### src/rtl/ftdi_tx_arbiter.sv
// Round-robin packetiser feeding the Tx FIFO of the FTDI FIFO bridge.
// Each granted requester gets one framed packet: sync byte, requester id,
// payload length, payload bytes, then an XOR checksum of the payload.
module ftdi_tx_arbiter #(
    parameter int         pNumReq   = 4,
    parameter logic [7:0] pSyncByte = 8'hA5
) (
    input  logic                   iClk,
    input  logic                   iRst_n,
    input  logic [pNumReq-1:0]     iReq,
    input  logic [8*pNumReq-1:0]   iReqLen,
    input  logic [8*pNumReq-1:0]   iReqData,
    input  logic [pNumReq-1:0]     iReqValid,
    output logic [pNumReq-1:0]     oReqAck,
    output logic [pNumReq-1:0]     oGrant,
    output logic                   oTxEn,
    output logic [7:0]             oTxData,
    input  logic                   iTxFull,
    output logic                   oBusy,
    output logic                   oPktDone
);

    typedef enum logic [2:0] {
        IDLE,
        SYNC,
        ID,
        LEN,
        PAYLOAD,
        CSUM
    } state_t;

    state_t               state_q, state_d;
    logic [pNumReq-1:0]   grant_q, grant_d;
    logic [2:0]           idx_q, idx_d;
    logic [2:0]           ptr_q, ptr_d;
    logic [7:0]           count_q, count_d;
    logic [7:0]           csum_q, csum_d;

    logic [pNumReq-1:0]   reqRot;
    logic                 selFound;
    logic [2:0]           selIdx;
    logic [7:0]           selLen;
    logic [7:0]           grantData;
    logic                 grantValid;

    // Round-robin search: rotate the requests so the pointer lane is bit 0,
    // take the lowest set bit and map it back to an absolute index.
    always_comb begin
        reqRot   = pNumReq'({iReq, iReq} >> ptr_q);
        selFound = 1'b0;
        selIdx   = '0;
        for (int j = 0; j < pNumReq; j++) begin
            if (!selFound && reqRot[j]) begin
                selFound = 1'b1;
                selIdx   = 3'((int'(ptr_q) + j) % pNumReq);
            end
        end
    end

    // Lane multiplexers: length of the candidate lane, payload of the owner.
    always_comb begin
        selLen     = '0;
        grantData  = '0;
        grantValid = 1'b0;
        for (int k = 0; k < pNumReq; k++) begin
            if (selIdx == 3'(k)) begin
                selLen = iReqLen[8*k +: 8];
            end
            if (idx_q == 3'(k)) begin
                grantData  = iReqData[8*k +: 8];
                grantValid = iReqValid[k];
            end
        end
    end

    // Packet framing FSM: next state, datapath updates and FIFO-side outputs.
    always_comb begin
        state_d  = state_q;
        grant_d  = grant_q;
        idx_d    = idx_q;
        ptr_d    = ptr_q;
        count_d  = count_q;
        csum_d   = csum_q;
        oTxEn    = 1'b0;
        oTxData  = 8'h00;
        oReqAck  = '0;
        oPktDone = 1'b0;
        case (state_q)
            IDLE: begin
                if (selFound) begin
                    grant_d = pNumReq'(1) << selIdx;
                    idx_d   = selIdx;
                    count_d = selLen;
                    csum_d  = 8'h00;
                    state_d = SYNC;
                end
            end
            SYNC: begin
                if (!iTxFull) begin
                    oTxEn   = 1'b1;
                    oTxData = pSyncByte;
                    state_d = ID;
                end
            end
            ID: begin
                if (!iTxFull) begin
                    oTxEn   = 1'b1;
                    oTxData = {5'b0, idx_q};
                    state_d = LEN;
                end
            end
            LEN: begin
                if (!iTxFull) begin
                    oTxEn   = 1'b1;
                    oTxData = count_q;
                    state_d = (count_q == 8'd0) ? CSUM : PAYLOAD;
                end
            end
            PAYLOAD: begin
                if (grantValid && !iTxFull) begin
                    oTxEn   = 1'b1;
                    oTxData = grantData;
                    oReqAck = pNumReq'(1) << idx_q;
                    csum_d  = csum_q ^ grantData;
                    count_d = count_q - 8'd1;
                    if (count_q == 8'd1) begin
                        state_d = CSUM;
                    end
                end
            end
            CSUM: begin
                if (!iTxFull) begin
                    oTxEn    = 1'b1;
                    oTxData  = csum_q;
                    oPktDone = 1'b1;
                    grant_d  = '0;
                    ptr_d    = (idx_q == 3'(pNumReq - 1)) ? 3'd0 : idx_q + 3'd1;
                    state_d  = IDLE;
                end
            end
            default: begin
                state_d = IDLE;
            end
        endcase
    end

    assign oGrant = grant_q;
    assign oBusy  = (state_q != IDLE);

    // State and datapath registers; reset abandons any packet in flight.
    always_ff @(posedge iClk or negedge iRst_n) begin
        if (!iRst_n) begin
            state_q <= IDLE;
            grant_q <= '0;
            idx_q   <= '0;
            ptr_q   <= '0;
            count_q <= '0;
            csum_q  <= '0;
        end else begin
            state_q <= state_d;
            grant_q <= grant_d;
            idx_q   <= idx_d;
            ptr_q   <= ptr_d;
            count_q <= count_d;
            csum_q  <= csum_d;
        end
    end

endmodule

### config.mk
export PLATFORM = ihp-sg13g2
export DESIGN_NAME = ftdi_tx_arbiter
export DESIGN_NICKNAME = d
export VERILOG_FILES = /design/src/rtl/ftdi_tx_arbiter.sv
export SDC_FILE = /design/constraint.sdc
export NUM_CORES = 1
export LEC_CHECK = 0
export BUFFER_PORTS_ARGS = -buffer_cell sg13g2_buf_2
export CORE_ASPECT_RATIO = 0.9
export CORE_MARGIN = 30
export CORE_UTILIZATION = 46
export DETAILED_ROUTE_END_ITERATION = 8
export GPL_TIMING_DRIVEN = 0
export PLACE_DENSITY = 0.83
export SLEW_MARGIN = 20
export SYNTH_ARGS = -nofsm -noshare
export SYNTH_HDL_FRONTEND = slang
export SYNTH_SLANG_ARGS = --single-unit
### constraint.sdc
create_clock -name iClk -period 1.1 [get_ports iClk]
set_input_delay 0.055 -clock iClk [delete_from_list [all_inputs] [get_ports iClk]]
set_output_delay 0.055 -clock iClk [all_outputs]
set_load 0.01 [all_outputs]
After elaboration in Yosys (flattened, before gate mapping)

Cells that the tools add are included.

$add $sub $neg: 5
Multiply operators: 0
Divide/modulo/power cells: 0
Order comparisons: 0
Equality and inequality tests: 19
Shifts and indexed selects: 3
Mux-type cells: 51
Bitwise operators: 5
Reductions and logical operators: 24

Operators with widths:

| cell                                                                | number |
|---|---|
| 8-bit 2-to-1 mux                                                    | 16 |
| 8-bit case mux with 5 select lines                                  | 1 |
| 3-bit 2-to-1 mux                                                    | 12 |
| 8-bit case mux with 2 select lines                                  | 2 |
| 3-bit by 2-bit == test with 1-bit output (second input constant)    | 6 |
| 3-bit case mux with 6 select lines                                  | 1 |
| 4-bit 2-to-1 mux                                                    | 4 |
| 2-bit inequality test (second input constant)                       | 7 |
| 1-bit 2-to-1 mux                                                    | 12 |
| 3-bit by 1-bit == test with 1-bit output (second input constant)    | 3 |
| 3-bit zero test                                                     | 3 |
| 8-bit by 1-bit == test with 1-bit output (second input constant)    | 1 |
| 8-bit zero test                                                     | 1 |
| 4-bit case mux with 2 select lines                                  | 1 |
| 1-bit by 3-bit << shifter with 4-bit output (first input constant)  | 2 |
| 8-bit by 3-bit right shift with 4-bit output                        | 1 |
| 8-bit by 1-bit subtractor with 8-bit output (second input constant) | 1 |
| 8-bit bitwise XOR                                                   | 1 |
| 7-bit AND reduction                                                 | 1 |
| 3-bit == test (second input constant)                               | 2 |
| 3-bit AND reduction                                                 | 2 |
| 2-bit OR reduction                                                  | 3 |
| 2-bit adder (second input constant)                                 | 2 |
| 1-bit logical AND                                                   | 4 |
| other kinds (11)                                                    | 18 |

Register bits: 29
Bits in latches: 0
Memory bits (writable): 0
ROM bits: 0
Input port bits: 75
Output and inout port bits: 19
Word-level logic and storage cells: 113
Memories kept: 0

Depth between registers and ports, before layout

Gate-level depths: netlist of the first run.

Word-level depth: 18
Gate-level depth with buffers: 9

Least setup slack after synthesis of the first run

Ideal clock, no wire load.

Path type: register to register
From: reg ptr_q[1]
To: reg count_q[5]
Setup time: 125 ps
Arrival time: 948 ps
Required time: 975 ps
Slack: 28 ps
Stages on the path, launching flop included: 8
Buffers on the path: 1
Cell sequence: dfrbpq_1 -> mux2_1 -> nor2b_1 -> nor3_1 -> buf_4 -> mux2_1 -> a221oi_1 -> o21ai_1

Cells in the longest elaborated chain, start to end: 18
Elaborated cells on any way between the ends: 36
Classes of those cells: add/sub: 3; eq/ne: 4; shift: 1; mux: 14; bitwise: 3; reduce/logical: 11

RTL lines:

| item                                         | line | RTL |
|---|---|---|
| start: declaration                           | 35   | `logic [2:0] ptr_q, ptr_d;` |
| start signal: assignment                     | 163  | `ptr_q <= ptr_d;` |
| 8-bit by 3-bit right shift with 4-bit output | 49   | `reqRot = pNumReq'({iReq, iReq} >> ptr_q);` |
| 1-bit 2-to-1 mux                             | 53   | `if (!selFound && reqRot[j]) begin` |
| 1-bit zero test                              | 53   |  |
| 1-bit logical AND                            | 53   |  |
| 1-bit 2-to-1 mux                             | 53   |  |
| 1-bit zero test                              | 53   |  |
| 1-bit logical AND                            | 53   |  |
| 1-bit 2-to-1 mux                             | 53   |  |
| 1-bit zero test                              | 53   |  |
| 1-bit logical AND                            | 53   |  |
| 3-bit 2-to-1 mux                             | 53   |  |
| 3-bit zero test                              | 66   | `if (selIdx == 3'(k)) begin` |
| 8-bit 2-to-1 mux (4 in series)               | 66   |  |
| 8-bit 2-to-1 mux                             | 90   | `if (selFound) begin` |
| 8-bit case mux with 2 select lines           | 88   | `case (state_q)` |
| end signal: assignment                       | 164  | `count_q <= count_d;` |
| end: declaration                             | 36   | `logic [7:0] count_q, count_d;` |

Several ways; a longest one is shown, not always the timed one. The select of a mux whose other input is x is not followed.
A chain may end at the register's enable or synchronous reset.

Worst setup path after layout of the first run

From: reg idx_q[0]
To: out oTxData[1]

Cells in the longest elaborated chain, start to end: 8
Elaborated cells on any way between the ends: 15
Classes of those cells: eq/ne: 3; mux: 10; reduce/logical: 2

RTL lines:

| item                                 | line | RTL |
|---|---|---|
| start: declaration                   | 34   | `logic [2:0] idx_q, idx_d;` |
| start signal: assignment             | 162  | `idx_q <= idx_d;` |
| 3-bit zero test                      | 69   | `if (idx_q == 3'(k)) begin` |
| 1-bit 2-to-1 mux (4 in series)       | 69   |  |
| 1-bit logical AND                    | 120  | `if (grantValid && !iTxFull) begin` |
| 8-bit 2-to-1 mux *                   | 120  |  |
| 8-bit case mux with 5 select lines * | 88   |  |
| end: declaration                     | 17   | `output logic [7:0] oTxData,` |

Mark *: on every way between the ends. The rest lies on a longest branch, timed or not.

==> flow_summary.ini, run 1 <==
[outcome]
status = finished, violations left
failed_checks = negative setup slack

[die]
nWellTaps = 0
die_h_um = 147.8
die_x_um = 157.5
core_mm2 = 0.008430
dieArea_mm2 = 0.02328
num_rows = 23
initial_core_util = 0.4671
ios = 94

[sta]
maxSlewHeadroom = 0.8619
rsz0062_at_grt = true
holdWs_ns = 0.07586
worst_slew_pin_slew_ns = 0.3462
setup_viol = 34
final_max_slew_viol_count = 0
setup_tns_ns = -6.791
fin_crit_ns = 1.380
setup_slack_ns = -0.2802
skew_ns = 0.005769
drv_fanout = 0
final.period_utilization = 1.255
hold_viol_final = 0
max_freq_mhz = 724.5

[worst_setup_path]
crit_path_frequent_cell = buf_16
r2r_cells = 10
critPathLaunchType = register
crit_start = idx_q[0]
endpoint_kind = output port
crit_required_ns = 1.04
critPathTopFamily = buffers and inverters
r2r-start = idx_q[1]
critical_path_class = register to output port
cpPeakStageDelay_ns = 0.22
path_depth = 10
crit_chain = buf_16, nor2b_2, a22oi_1, buf_4, nor2_2, buf_8, buf_16, nand2_2, o21ai_1, buf_2
path_max_fanout = 8
crit_buf_inv = 5
worstPathArrival_ns = 1.33
cp_slowest_cell = dfrbpq_2

[logic_synthesis]
syn_area_mm2 = 0.003937
synthMuxAreaShare = 0.1512
synth_top_area_cell = dfrbpq_1
synth_common_cells = dfrbpq_1, o21ai_1, nand2_1
synth_comb_area_leader = simple AND/OR/NAND/NOR gates
synthCells = 255
seq_area_frac_synth = 0.3360
ys_ff_latch = 27
synth_compound_area_frac = 0.1487
synth_ff_type = dfrbpq_1
syn_avg_cell_area_um2 = 15.44
yosysWarnings = 1
synth-xor-area-share = 0.03687
syn_nets = 330
synth-simple-area-share = 0.2443
synth_area_leaders = dfrbpq_1, mux4_1, mux2_1
synthDominantCellAreaShare = 0.3360
yosysUniqueCellTypes = 34

[power_and_ir_drop]
peakVddDrop_mv = 8.241
power.density_mw_per_mm2 = 1035
leakagePower_nw = 218.2

[place]
gp_congestion = 0.5751
portBuffers = 93
hpwl_um = 9402

[grt]
grt_pass1_vias = 2600
antenna_found_initial = 0
grt_overflow = 0
grtUsageTotal = 0.07426
grt_pass1_wl_um = 19010
grt_max_degree = 9

[clock_network]
cts_num_sinks = 27
cts-hold-fix-buffers = 0
clk_path_buf_depth = 2
cts_tree = done
cts_buffers = 5
clk_latency_ns = 0.20
h-tree-depth = 2
root_buffer = buf_4
cts.clk_slew.worst_paths_ns = 0.05

[run]
maxCapViolations = 0

[worst_hold_path]
hold_path.class = primary input to register
min-delay-start = iReqLen[29]
hold_depth = 3

[drt]
wl_per_cell_um = 31.54
drt-total-wl_um = 13630
wl_metal2_um = 7126
viasPerCell = 6.257
post-route-drc-count = 0
dr.pass1.iters = 4
drt_iter0_markers = 195
dr_wl_metal4_um = 1215
num_vias = 2703
ant_nets = 0
wl_metal3_um = 5279

[layout]
fillers = 351
antenna_cells = 0
ff_latch_area_mm2 = 0.001335
multiInputGateArea_mm2 = 0.002384
drive_gt1_frac = 0.4236
fin_nets = 508
syn_to_final_growth_pct = 51.34
[path summary, 6_finish.rpt]
kind                                    to  slack, ns
worst max-delay path            oTxData[1]      -0.28
worst min-delay path            count_q[5]       0.08
worst max register to register  count_q[6]      -0.27
worst min register to register   oGrant[0]       0.30
max in group asynchronous        csum_q[7]       0.58
min in group asynchronous       count_q[3]       0.19
[sequential cells by signal, indices dropped and copies added, names as in the netlist]
name,flops
count_q,8
csum_q,8
oGrant,4
idx_q,2
ptr_q,2
state_q,3
[worst min-delay path, delay by kind of cell]
| family | cells | cell delay, ns |
|---|---|---|
| AO/OA/AOI/OAI | 2 | 0.13 |
| buffers and inverters | 1 | 0.06 |
[routing by layer]
metal	up-vias	part of all wire	global-route usage
Metal5	-	0.00037	0
Metal4	2	0.089	0.006621
Metal3	178	0.39	0.1007
Metal1	1289	-	-
Metal2	1234	0.52	0.2014
[kinds of logic (layout without fill, tap and decap cells)]
group                  Yosys count  after routing
buffers and inverters           31            208
AND/OR/NAND/NOR                104            104
multiplexers                    24             24
XOR/XNOR                        10             10
AO/OA/AOI/OAI                   59             59
flip-flops                      27             27
[report_power, final]
| part | internal (mW) | total, mW | switching (mW) |
|---|---|---|---|
| clock network | 0.171 | 0.390 | 0.219 |
| registers | 1.85 | 2.12 | 0.264 |
| logic | 2.00 | 3.66 | 1.66 |
[layout by cell type (no fill, tap or decap), types with 4 or more instances in the layout]
cell	synthesis	routed
buf_2	0	106
buf_1	6	55
o21ai_1	27	27
nand2_1	22	20
dfrbpq_1	27	20
buf_8	4	16
mux2_1	16	16
a22oi_1	13	13
inv_1	12	11
a21oi_1	13	11
nand2_2	9	11
nor2_1	14	11
buf_4	7	11
nand2b_1	12	10
nand3_1	9	9
nor2_2	5	8
mux4_1	8	8
dfrbpq_2	0	7
nor3_2	1	6
xor2_1	6	6
nor2b_1	7	5
buf_16	0	5
nand2b_2	2	4
xnor2_1	4	4
[through the flow]
stage          instance area [µm²]  std cells  setup slack [ns]  total power, mW    util
6_report                      5958        432           -0.2802            6.168  0.7068
5_1_grt                       5958        432           -0.3764            6.462  0.7068
4_1_cts                       5695        421           -0.2638            5.626  0.6756
3_5_place_dp                  4933        369           -0.7718            4.628  0.5852
3_3_place_gp                  4781        348          -0.09231            4.445  0.5672
2_1_floorplan                 3937        255           0.02757            3.839       -
[layout make-up]
cell class | instances | share of cell area
clock inverter | 1 | 0.0009135
timing repair buffer | 179 | 0.3170
sequential | 27 | 0.2241
buffer | 10 | 0.02984
inverter | 13 | 0.01583
clock buffer | 5 | 0.01218
multi-input combinational | 197 | 0.4001
[repair_timing]
item | in CTS | in global routing
pin swaps | 17 | 17
setup buffers | 54 | 26
resized for setup | 64 | 42
setup endpoints to repair | 39 | 41
(Power assumes the default switching activity.)
==> inputs of run 2 (changes only) <==
--- a/config.mk
+++ b/config.mk
@@ -6,12 +6,14 @@
 export NUM_CORES = 1
 export LEC_CHECK = 0
 export BUFFER_PORTS_ARGS = -buffer_cell sg13g2_buf_2
+export CELL_PAD_IN_SITES_DETAIL_PLACEMENT = 1
+export CELL_PAD_IN_SITES_GLOBAL_PLACEMENT = 2
 export CORE_ASPECT_RATIO = 0.9
 export CORE_MARGIN = 30
-export CORE_UTILIZATION = 46
+export CORE_UTILIZATION = 28
 export DETAILED_ROUTE_END_ITERATION = 8
 export GPL_TIMING_DRIVEN = 0
-export PLACE_DENSITY = 0.83
+export PLACE_DENSITY = 0.82
 export SLEW_MARGIN = 20
 export SYNTH_ARGS = -nofsm -noshare
 export SYNTH_HDL_FRONTEND = slang
==> flow_summary.ini, run 2 (synthesized netlist as in run 1, its figures left out) <==
[drt]
wl_per_cell_um = 32.49
post-route-drc-count = 0
num_vias = 2444
drt-total-wl_um = 13780
drt_iter0_markers = 112
dr.pass1.iters = 4
viasPerCell = 5.764
ant_nets = 0

[layout]
final_common_cell = buf_2
final_cell_mix = buf_2, buf_1, o21ai_1, nand2_1, dfrbpq_1
post_layout_nonfiller_instances = 424
drive_gt1_frac = 0.4198
final_util = 0.4320
ff_latch_area_mm2 = 0.001337
fin_nets = 500
antenna_cells = 0
syn_to_final_growth_pct = 49.54
multiInputGateArea_mm2 = 0.002355
fillers = 987

[clock_network]
clk_path_buf_depth = 2
cts_num_sinks = 27
clk_latency_ns = 0.20
root_buffer = buf_4
cts_tree = done
h-tree-depth = 2
cts.clk_slew.worst_paths_ns = 0.05
cts-hold-fix-buffers = 0
cts_buffers = 5

[worst_setup_path]
critical_path_class = register to register
worstPathArrival_ns = 1.46
crit_required_ns = 1.18
endpoint_kind = register
r2r_slack_ns = -0.28
r2r_cells = 11
critPathLaunchType = register
path_max_fanout = 5

[sta]
drv_fanout = 0
setup_viol = 35
max_freq_mhz = 727.2
setup_tns_ns = -6.612
final_max_slew_viol_count = 0
rsz0062_at_grt = true
maxSlewHeadroom = 0.8924
setup_slack_ns = -0.2751
final.period_utilization = 1.250
fin_crit_ns = 1.375
hold_viol_final = 0
skew_ns = 0.005382
worst_slew_pin_slew_ns = 0.2699

[die]
die_h_um = 172.5
num_rows = 29
dieArea_mm2 = 0.03191
die_x_um = 185.0
ios = 94
initial_core_util = 0.2889
nWellTaps = 0
core_mm2 = 0.01363

[power_and_ir_drop]
leakagePower_nw = 486.4
p_total_mw = 6.001
power.density_mw_per_mm2 = 1019
peakVddDrop_mv = 15.75

[grt]
grt_overflow = 0
grt_pass1_wl_um = 20100
antenna_found_initial = 0
grtUsageTotal = 0.05742
grt_pass1_vias = 2638
grt_max_degree = 9

[place]
dp.cells = 369
portBuffers = 93
hpwl_um = 10680
post-place-ws_ns = -0.8402
gp_congestion = 0.5365

[outcome]
status = finished, violations left
failed_checks = negative setup slack

[worst_hold_path]
hold_path.class = primary input to register
hold_depth = 3

[run]
maxCapViolations = 0
[run 2: cell count changes in the layout (fill, tap and decap cells not counted), sizes merged]
cell | before | now
buf | 193 | 185
[run 2: worst max-delay path: stages, from the launching register on]
cell and delay, ns:
dfrbpq_2 0.22, buf_16 0.08, nor2b_2 0.09, a22oi_1 0.08, buf_4 0.10, buf_8 0.08
buf_1 0.07, nand2b_2 0.15, buf_1 0.10, nor3_2 0.08, mux2_1 0.18, nand2_1 0.04
[run 2: metal layers]
layer / vias to the layer above / wire length [µm] / global-route usage
Metal3: 41 / 5411 / 0.08418
Metal2: 1128 / 8147 / 0.1537
Metal4: 2 / 215 / 0
Metal5: - / 1 / 0
Metal1: 1273 / - / -
[run 2: layout make-up]
type	instances	area share
repair buffers	170	0.3125
flip-flops and latches	27	0.2271
inverters	13	0.01448
multi-input cells	197	0.4000
clock inverters	1	0.0009245
plain buffers	11	0.03267
clock buffers	5	0.01233
[run 2: report_power, final]
part | total, mW | switching, mW | internal (mW)
Combinational | 3.50 | 1.58 | 1.92
Sequential | 2.12 | 0.258 | 1.86
Clock | 0.390 | 0.218 | 0.171
[run 2: repair_timing]
action,in CTS,in global routing
gates resized for setup,65,30
pin swaps,9,14
endpoints found under the setup margin,40,41
setup buffers,51,15
[run 2: path summary, 6_finish.rpt]
kind                              from          to
setup / recovery              idx_q[0]  count_q[2]
min in group asynchronous       iRst_n  state_q[1]
hold reg to reg              oGrant[3]   oGrant[3]
setup reg to reg              idx_q[0]  count_q[2]
hold / removal             iReqLen[29]  count_q[5]
max in group asynchronous       iRst_n   oGrant[0]
[run 2: per-stage QoR]
stage	hold WS (ns)	area, µm²
after floorplan	0.1453	3937
after global placement	0.2760	4781
after detailed placement	0.2844	4933
after CTS	0.07792	5712
after global routing	0.07786	5888
final	0.08628	5888
==> inputs of run 3 (changes only) <==
--- a/config.mk
+++ b/config.mk
@@ -14,6 +14,7 @@
 export DETAILED_ROUTE_END_ITERATION = 8
 export GPL_TIMING_DRIVEN = 0
 export PLACE_DENSITY = 0.82
+export REMOVE_ABC_BUFFERS = 1
 export SLEW_MARGIN = 20
 export SYNTH_ARGS = -nofsm -noshare
 export SYNTH_HDL_FRONTEND = slang
==> flow_summary.ini, run 3 (synthesized netlist as in run 1, its figures left out) <==
[outcome]
status = finished, violations left
failed_checks = negative setup slack

[sta]
final.period_utilization = 1.232
setup_tns_ns = -5.677
worst_slew_pin_slew_ns = 0.2987
hold_viol_final = 0
rsz0062_at_grt = true
maxSlewHeadroom = 0.8809
setup_viol = 30
skew_ns = 0.006093
drv_fanout = 0
final_max_slew_viol_count = 0
setup_slack_ns = -0.2552
fin_crit_ns = 1.355
holdWs_ns = 0.07019
max_freq_mhz = 737.9

[worst_hold_path]
hold_path.class = primary input to register

[grt]
antenna_found_initial = 0
grtUsageTotal = 0.05127
grt_pass1_wl_um = 17960
grt_max_degree = 9
grt_pass1_vias = 2447
grt_overflow = 0

[place]
gp_congestion = 0.5420
portBuffers = 93
post-place-ws_ns = -0.8250
hpwl_um = 10090
dp.cells = 358

[drt]
drt-total-wl_um = 12350
drt_iter0_markers = 102
viasPerCell = 5.755
num_vias = 2227
wl_metal3_um = 5274
dr_wl_metal4_um = 117
dr.pass1.iters = 4
wl_per_cell_um = 31.90
ant_nets = 0
wl_metal2_um = 6956
post-route-drc-count = 0

[clock_network]
cts.clk_slew.worst_paths_ns = 0.05
root_buffer = buf_4
cts-hold-fix-buffers = 0
clk_latency_ns = 0.20
clk_path_buf_depth = 2
h-tree-depth = 2
cts_num_sinks = 27
cts_tree = done
cts_buffers = 5

[layout]
multiInputGateArea_mm2 = 0.002335
final_common_cell = buf_2
fillers = 1012
syn_to_final_growth_pct = 32.58
ff_latch_area_mm2 = 0.001330
drive_gt1_frac = 0.3850
fin_nets = 463
final_cell_mix = buf_2, buf_1, o21ai_1, dfrbpq_1, nand2_1
antenna_cells = 0
post_layout_nonfiller_instances = 387

[die]
ios = 94
dieArea_mm2 = 0.03191
die_h_um = 172.5
initial_core_util = 0.2889
nWellTaps = 0
die_x_um = 185.0
num_rows = 29
core_mm2 = 0.01363

[power_and_ir_drop]
peakVddDrop_mv = 15.19
power.density_mw_per_mm2 = 996.2
p_total_mw = 5.200
leakagePower_nw = 521.4

[run]
maxCapViolations = 0

[worst_setup_path]
crit_required_ns = 1.04
path_max_fanout = 8
worstPathArrival_ns = 1.30
critical_path_class = register to output port
endpoint_kind = output port
critPathLaunchType = register
run 3: cell type report:
class / instances / area share
Clock buffer: 5 / 0.01390
Clock inverter: 1 / 0.001043
Inverter: 13 / 0.01425
Multi-Input combinational cell: 197 / 0.4473
Sequential cell: 27 / 0.2548
Timing Repair Buffer: 144 / 0.2687
run 3: worst paths after layout:
check	endpoint	slack (ns)	cells after the start	from
min in group asynchronous	count_q[3]	0.30	3	iRst_n
hold / removal	count_q[5]	0.07	3	iReqLen[29]
setup reg to reg	count_q[1]	-0.25	10	idx_q[1]
max in group asynchronous	count_q[1]	0.60	3	iRst_n
hold reg to reg	oGrant[2]	0.30	2	oGrant[2]
setup / recovery	oTxData[1]	-0.26	9	idx_q[1]
run 3: critical path, stage by stage, from the launching register on:
cell,delay (ns)
dfrbpq_2,0.20
buf_8,0.08
mux2_1,0.14
a22oi_1,0.10
buf_2,0.10
nor2_2,0.11
buf_8,0.13
nand2_2,0.05
o21ai_1,0.05
buf_2,0.12
run 3: through the flow:
stage          utilization  area (µm²)
6_report            0.3830        5220
5_1_grt             0.3830        5220
4_1_cts             0.3810        5193
3_5_place_dp        0.3471        4730
3_3_place_gp        0.3322        4527
2_1_floorplan            -        3683
run 3: timing repair:
action,CTS,global route
endpoints found under the setup margin,37,37
pin swaps,17,5
resized for setup,43,11
setup buffers,28,7
run 3: layer usage:
layer / share of wire / GRT usage
Metal5: 0 / 0
Metal4: 0.0095 / 0.0002828
Metal3: 0.43 / 0.08145
Metal2: 0.56 / 0.1288
run 3: where the power goes:
part | switching (mW) | internal, mW
combinational | 1.34 | 1.40
sequential | 0.229 | 1.84
clock | 0.215 | 0.171
total | 1.78 | 3.42
